$ cat src/rtl/bus_switch_arbiter_if.sv
// bus_switch_arbiter_if: request/gate-drive bundle between requesters and the switch arbiter
// req: per-requester tenure request; gate_n/gate_p: complementary pass-gate drives;
// owner: index of the granted requester; busy: a pass gate is on.
interface bus_switch_arbiter_if #(parameter int N_REQ = 4);
   localparam int W = N_REQ > 1 ? $clog2(N_REQ) : 1;
   logic [N_REQ-1:0] req;
   logic [N_REQ-1:0] gate_n;
   logic [N_REQ-1:0] gate_p;
   logic [W-1:0] owner;
   logic busy;
   modport master (output req, input gate_n, gate_p, owner, busy);
   modport slave (input req, output gate_n, gate_p, owner, busy);
endinterface

$ cat src/rtl/bus_switch_arbiter.sv
// bus_switch_arbiter: round-robin owner of a shared switched bus node with break-before-make dead time
// Ports: clk, rst (sync, active-high), bus (slave modport: req in; gate_n, gate_p, owner, busy out).
module bus_switch_arbiter #(
   parameter int N_REQ = 4,
   parameter int DEAD_CYCLES = 2,
   parameter int MAX_HOLD = 8
) (
   input logic clk,
   input logic rst,
   bus_switch_arbiter_if.slave bus
);
   localparam int W = N_REQ > 1 ? $clog2(N_REQ) : 1;
   typedef enum logic [1:0] {IDLE, ON, DEAD} state_t;
   state_t state;
   logic [W-1:0] ptr, win, cand;
   logic [7:0] hold_cnt;
   logic [3:0] dead_cnt;
   logic [N_REQ-1:0] others;
   logic any_req, hold_max, leave, arb;
   int idx;
   // Scan from the highest offset down so the requester closest to ptr wins last.
   always_comb begin
      win = ptr;
      cand = ptr;
      idx = 0;
      for (int k = N_REQ - 1; k >= 0; k--) begin
         idx = int'(ptr) + k;
         if (idx >= N_REQ) idx = idx - N_REQ;
         cand = W'(idx);
         if (bus.req[cand]) win = cand;
      end
   end
   assign others = bus.req & ~(N_REQ'(1) << bus.owner);
   assign any_req = |bus.req;
   assign hold_max = hold_cnt == 8'(MAX_HOLD - 1);
   assign leave = !bus.req[bus.owner] || (hold_max && |others);
   // Arbitration happens from IDLE or on the last dead cycle, so no extra gap follows reset.
   assign arb = (state == IDLE || (state == DEAD && dead_cnt == '0)) && any_req;
   always_ff @(posedge clk) begin
      if (rst) begin
         state <= IDLE;
         bus.gate_n <= '0;
         bus.gate_p <= '1;
         bus.owner <= '0;
         bus.busy <= 1'b0;
         ptr <= '0;
         hold_cnt <= '0;
         dead_cnt <= '0;
      end else if (arb) begin
         state <= ON;
         bus.gate_n <= N_REQ'(1) << win;
         bus.gate_p <= ~(N_REQ'(1) << win);
         bus.owner <= win;
         bus.busy <= 1'b1;
         hold_cnt <= '0;
      end else if (state == DEAD) begin
         if (dead_cnt == '0) state <= IDLE;
         else dead_cnt <= dead_cnt - 4'd1;
      end else if (state == ON) begin
         hold_cnt <= hold_max ? hold_cnt : hold_cnt + 8'd1;
         if (leave) begin
            state <= DEAD;
            bus.gate_n <= '0;
            bus.gate_p <= '1;
            bus.owner <= '0;
            bus.busy <= 1'b0;
            ptr <= bus.owner == W'(N_REQ - 1) ? '0 : bus.owner + 1'b1;
            dead_cnt <= 4'(DEAD_CYCLES - 1);
         end
      end
   end
endmodule

$ cat src/flat_wrapper.sv
// flat-port wrapper written by rule: the top's interface ports become plain ports
module bus_switch_arbiter_flat 
#(
   parameter int N_REQ = 4,
   parameter int DEAD_CYCLES = 2,
   parameter int MAX_HOLD = 8
)
  (clk, rst, bus_req, bus_gate_n, bus_gate_p, bus_owner, bus_busy);
  bus_switch_arbiter_if #(.N_REQ(N_REQ)) bus_i ();
  input logic clk;
  input logic rst;
  input wire logic [$bits(bus_i.req)-1:0] bus_req;
  output wire logic [$bits(bus_i.gate_n)-1:0] bus_gate_n;
  output wire logic [$bits(bus_i.gate_p)-1:0] bus_gate_p;
  output wire logic [$bits(bus_i.owner)-1:0] bus_owner;
  output wire logic [$bits(bus_i.busy)-1:0] bus_busy;
  assign bus_i.req = bus_req;
  assign bus_gate_n = bus_i.gate_n;
  assign bus_gate_p = bus_i.gate_p;
  assign bus_owner = bus_i.owner;
  assign bus_busy = bus_i.busy;
  bus_switch_arbiter #(.N_REQ(N_REQ), .DEAD_CYCLES(DEAD_CYCLES), .MAX_HOLD(MAX_HOLD)) u_core (.clk(clk), .rst(rst), .bus(bus_i));
endmodule
$ cat config.mk
export PLATFORM = asap7
export DESIGN_NAME = bus_switch_arbiter_flat
export DESIGN_NICKNAME = d
export VERILOG_FILES = /design/src/rtl/bus_switch_arbiter_if.sv /design/src/rtl/bus_switch_arbiter.sv /design/src/flat_wrapper.sv
export SDC_FILE = /design/constraint.sdc
export NUM_CORES = 1
export LEC_CHECK = 0
export ABC_AREA = 1
export BUFFER_PORTS_ARGS = -buffer_cell BUFx4_ASAP7_75t_R
export CORE_MARGIN = 1
export CORE_UTILIZATION = 54
export CORNER = BC
export CTS_CLUSTER_DIAMETER = 50
export DETAILED_ROUTE_END_ITERATION = 10
export GPL_TIMING_DRIVEN = 0
export PLACE_DENSITY = 0.78
export SETUP_SLACK_MARGIN = 5.0
export SLEW_MARGIN = 20
export SYNTH_ARGS = -nofsm -noshare
export SYNTH_HDL_FRONTEND = slang
export SYNTH_SLANG_ARGS = --single-unit
$ cat constraint.sdc
# times in ps, capacitances in fF
create_clock -name clk -period 185 [get_ports clk]
set_input_delay 18.5 -clock clk [delete_from_list [all_inputs] [get_ports clk]]
set_output_delay 18.5 -clock clk [all_outputs]
set_load 2 [all_outputs]
==> summary.md <==
| Metric | Value |
|---|---|
| PortBufs | `15` |
| Hpwl dp | `326 um` |
| # diodes | `0` |
| Tcrit/Tclk final | `110%` |
| M4 WL | `29 um` |
| Worst path top cell family by delay | `flip-flops` |
| Syn Std Cell Area | `27.5 um2` |
| Final design area excluding fillers | `34.6 um2` |
| Worst hold stages | `4` |
| Worst EP required | `214 ps` |
| Synth Register Bits | `27` |
| Final worst path period need | `204 ps` |
| Grt total ovfl | `0` |
| Setup ws final | `-19.1 ps` |
| Worst EP arrival | `233 ps` |
| HP Class | `input port to flop` |
| Final cell count without fillers | `336` |
| Post-Place Cells | `303` |
| Max_cap viols | `0` |
| Synth top area cells | `DFFHQNx1, NAND2x1, AOI21x1` |
| Root buf cell | `BUFx2` |
| Yosys Warn Count | `1` |
| Worst path bufs/invs | `2` |
| Netlist cell types | `28` |
| Main flop type after synthesis | `DFFHQNx1` |
| Crit Path Class | `flop to flop` |
| Top cells by count, synth | `NAND2x1, INVx1, DFFHQNx1` |
| Cell count after synthesis | `236` |
| Total core area | `49.7 um2` |
| DRC | `0` |
| Slew HR | `84.7%` |
| Worst-margin pin slew | `48.9 ps` |
| Detailed Route Iter0 Violations | `16` |
| Pleak | `23.3 nW` |
| CP max stage delay | `59 ps` |
| Detailed Routing Iterations Pass 1 | `2` |
| R2R depth | `9` |
| R2R Path Start | `u_core.ptr[0]` |
| Skew final | `3.63 ps` |
| Fraction of layout cells with a size suffix above 1 | `37.7%` |
| Critical register-to-register path endpoint | `u_core.bus.owner[1]` |
| Top-count cell post-synth | `NAND2x1` |
| Ports | `17` |
| FILL cells | `244` |
| Die ar. | `83.6 um2` |
| Antenna-violating nets left | `0` |
| Post-Syn Nets | `242` |
| Max IR drop VDD | `5.18 mV` |
| Final hold vios | `0` |
| GP Congestion | `0.507` |
| H-tree depth | `1` |
| Failing checks | `negative setup slack` |
| Insertion delay to the later sink of the worst-skew pair | `38 ps` |
| Status | `finished, violations left` |
| Synth top area share | `28.6%` |
| Final setup viols | `16` |
| Starting Density | `55.5%` |
| Total Routing Usage GR | `6.76%` |
| CTS Buf Count | `3` |
| Worst R2R Setup Slack | `-19 ps` |
| Layout area overhead | `25.5%` |
| Final nets | `291` |
| Area leader, netlist | `DFFHQNx1` |
| Pwr dens | `26,300 nW/um2` |
| Post-synth ARST share | `0%` |
| Slowest CP cell | `DFFHQNx2` |
| Critical Path Source | `u_core.ptr[0]` |
| Final Slew Violations | `0` |
| DP Area | `31.0 um2` |
| Clk buf depth | `2` |
| Crit-path cells | `XOR2x2, INVx4, NAND2x2, AND2x4, AOI21x1, NOR2x1, NAND2x1, BUFx3, AOI21x1` |
| M3 wire length | `214 um` |
| Fin Hold WS | `10.4 ps` |
| Total wire length | `445 um` |
| Vias in the first global route | `1,866` |
| Vias | `1,982` |
| Critical path depth | `9` |
| Sequential area share after synthesis | `28.6%` |
| # rows | `26` |
| M2 wire length | `192 um` |
| Routed len/inst | `1.32 um` |
| Clk pin slew, worst setup/hold paths | `34 ps` |
| RSZ-0062 raised after global routing | `true` |
| Syn avg cell area | `0.117 um2` |
| Die height | `9.14 um` |
| Via-per-instance ratio | `5.90` |
| Die width | `9.14 um` |
| First-pass GRT wire length | `775 um` |
| Largest net degree at the start of global routing | `16` |
| Clock tree from TritonCTS | `built` |
| Fmax | `4900 MHz` |
| CP endpoint | `u_core.bus.owner[1]` |
| Critical path fanouts, max | `6` |
| Cell repeated most along the worst path | `AOI21x1` |
| CP Launch Type | `flop` |
| CP Capture Type | `flop` |
| CTS sink cnt | `27` |
==> where the power goes <==
group | switching [W] | internal (W) | leakage, nW
clock network | 0.0000692 | 0.0000593 | 0.359
logic | 0.000280 | 0.000214 | 18.5
registers | 0.0000240 | 0.000264 | 4.45
total | 0.000373 | 0.000537 | 23.3
==> worst register-to-register path, stage delays in order, from the launching register on <==
cell      delay [ps]
DFFHQNx2          59
XOR2x2            37
INVx4             12
NAND2x2           11
AND2x4            15
AOI21x1           12
NOR2x1            12
NAND2x1           13
BUFx3             17
AOI21x1            7
==> placed cells by master (no fill, tap or decap) <==
cell type,netlist,routed
INVx1,32,31
XOR2x2,3,3
INVx4,1,1
OAI22x1,2,2
NAND2x2,4,7
INVx3,1,3
AO21x1,7,7
AOI22x1,2,2
BUFx6f,2,4
NOR3x2,0,1
AND2x4,4,6
NOR3x1,2,1
NAND3x2,0,1
NAND3x1,3,2
DFFHQNx1,27,23
OAI21x1,16,16
OA21x2,6,6
AOI211x1,1,1
NOR2x1,26,22
DFFHQNx2,0,4
BUFx4,0,15
AOI21x1,26,26
BUFx2,2,6
AND3x1,5,5
BUFx12,0,1
OR4x1,1,1
BUFx3,0,26
OR2x2,1,1
NAND2x1,40,37
OA211x2,2,2
INVx2,6,5
AND4x1,1,1
NOR2x2,0,4
AND2x2,12,10
AND3x4,1,1
==> layout make-up <==
class | count | area [um2] | area share, %
Buffer | 4 | 0.437 | 1.27
Clock buffer | 4 | 0.452 | 1.31
Inverter | 40 | 1.95 | 5.65
Multi-Input combinational cell | 165 | 18.1 | 52.4
Sequential cell | 27 | 7.93 | 22.9
Tap cell | 52 | 1.52 | 4.39
Timing Repair Buffer | 44 | 4.17 | 12.1
==> cells by family (layout without fill, tap and decap cells) <==
kind of cell	Yosys count	in the layout	share of synthesized area, %
simple gates	100	100	35.3
compound gates	62	62	25.8
buf+inv	44	92	8.52
flops	27	27	28.6
xor+xnor	3	3	1.75
==> metrics by stage <==
| step | utilization (%) | setup TNS, ps | setup slack, ps | power (W) |
|---|---|---|---|---|
| 2_1_floorplan | - | -87.3 | -11.1 | 0.000647 |
| 3_3_place_gp | 62.5 | -215 | -21.2 | 0.000706 |
| 3_5_place_dp | 62.5 | -225 | -22.2 | 0.000709 |
| 4_1_cts | 68.4 | -183 | -20.5 | 0.000899 |
| 5_1_grt | 69.6 | -297 | -27.2 | 0.000939 |
| 6_report | 69.6 | -194 | -19.1 | 0.000911 |
==> repair_timing <==
| item | CTS | global route |
|---|---|---|
| endpoints found under the setup margin | 20 | 19 |
| setup buffers | 22 | 4 |
| endpoints found under the hold margin | 2 | 0 |
| pin swaps | 30 | 21 |
| hold buffers | 1 | 0 |
| gates resized for setup | 7 | 3 |
| gates cloned | 2 | 0 |
==> registers in the layout, indices dropped and copies added (netlist names) <==
name               flops
u_core.hold_cnt        8
u_core.bus.gate_n      4
u_core.bus.gate_p      4
u_core.dead_cnt        4
u_core.bus.owner       2
u_core.ptr             2
u_core.state           2
u_core.bus.busy        1
==> routing by layer <==
metal | GRT usage, % | vias to the layer above | part of all wire (%)
M1 | - | 841 | -
M2 | 16.0 | 1056 | 43
M3 | 13.4 | 74 | 48
M4 | 1.68 | 11 | 6.5
M5 | 1.55 | 0 | 2.0
M6 | 0 | 0 | 0
M7 | 0 | - | 0
==> worst min-delay path by stage <==
stage | startpoint | endpoint | slack (ps)
after CTS | rst | u_core.ptr[0] | 10
after global routing | rst | u_core.ptr[0] | 10
after detailed placement | rst | u_core.ptr[1] | 44
after floorplan | rst | u_core.ptr[1] | 41
after global placement | rst | u_core.ptr[1] | 43
final | rst | u_core.ptr[0] | 10
Note: power is estimated with default switching activity, not from simulation.
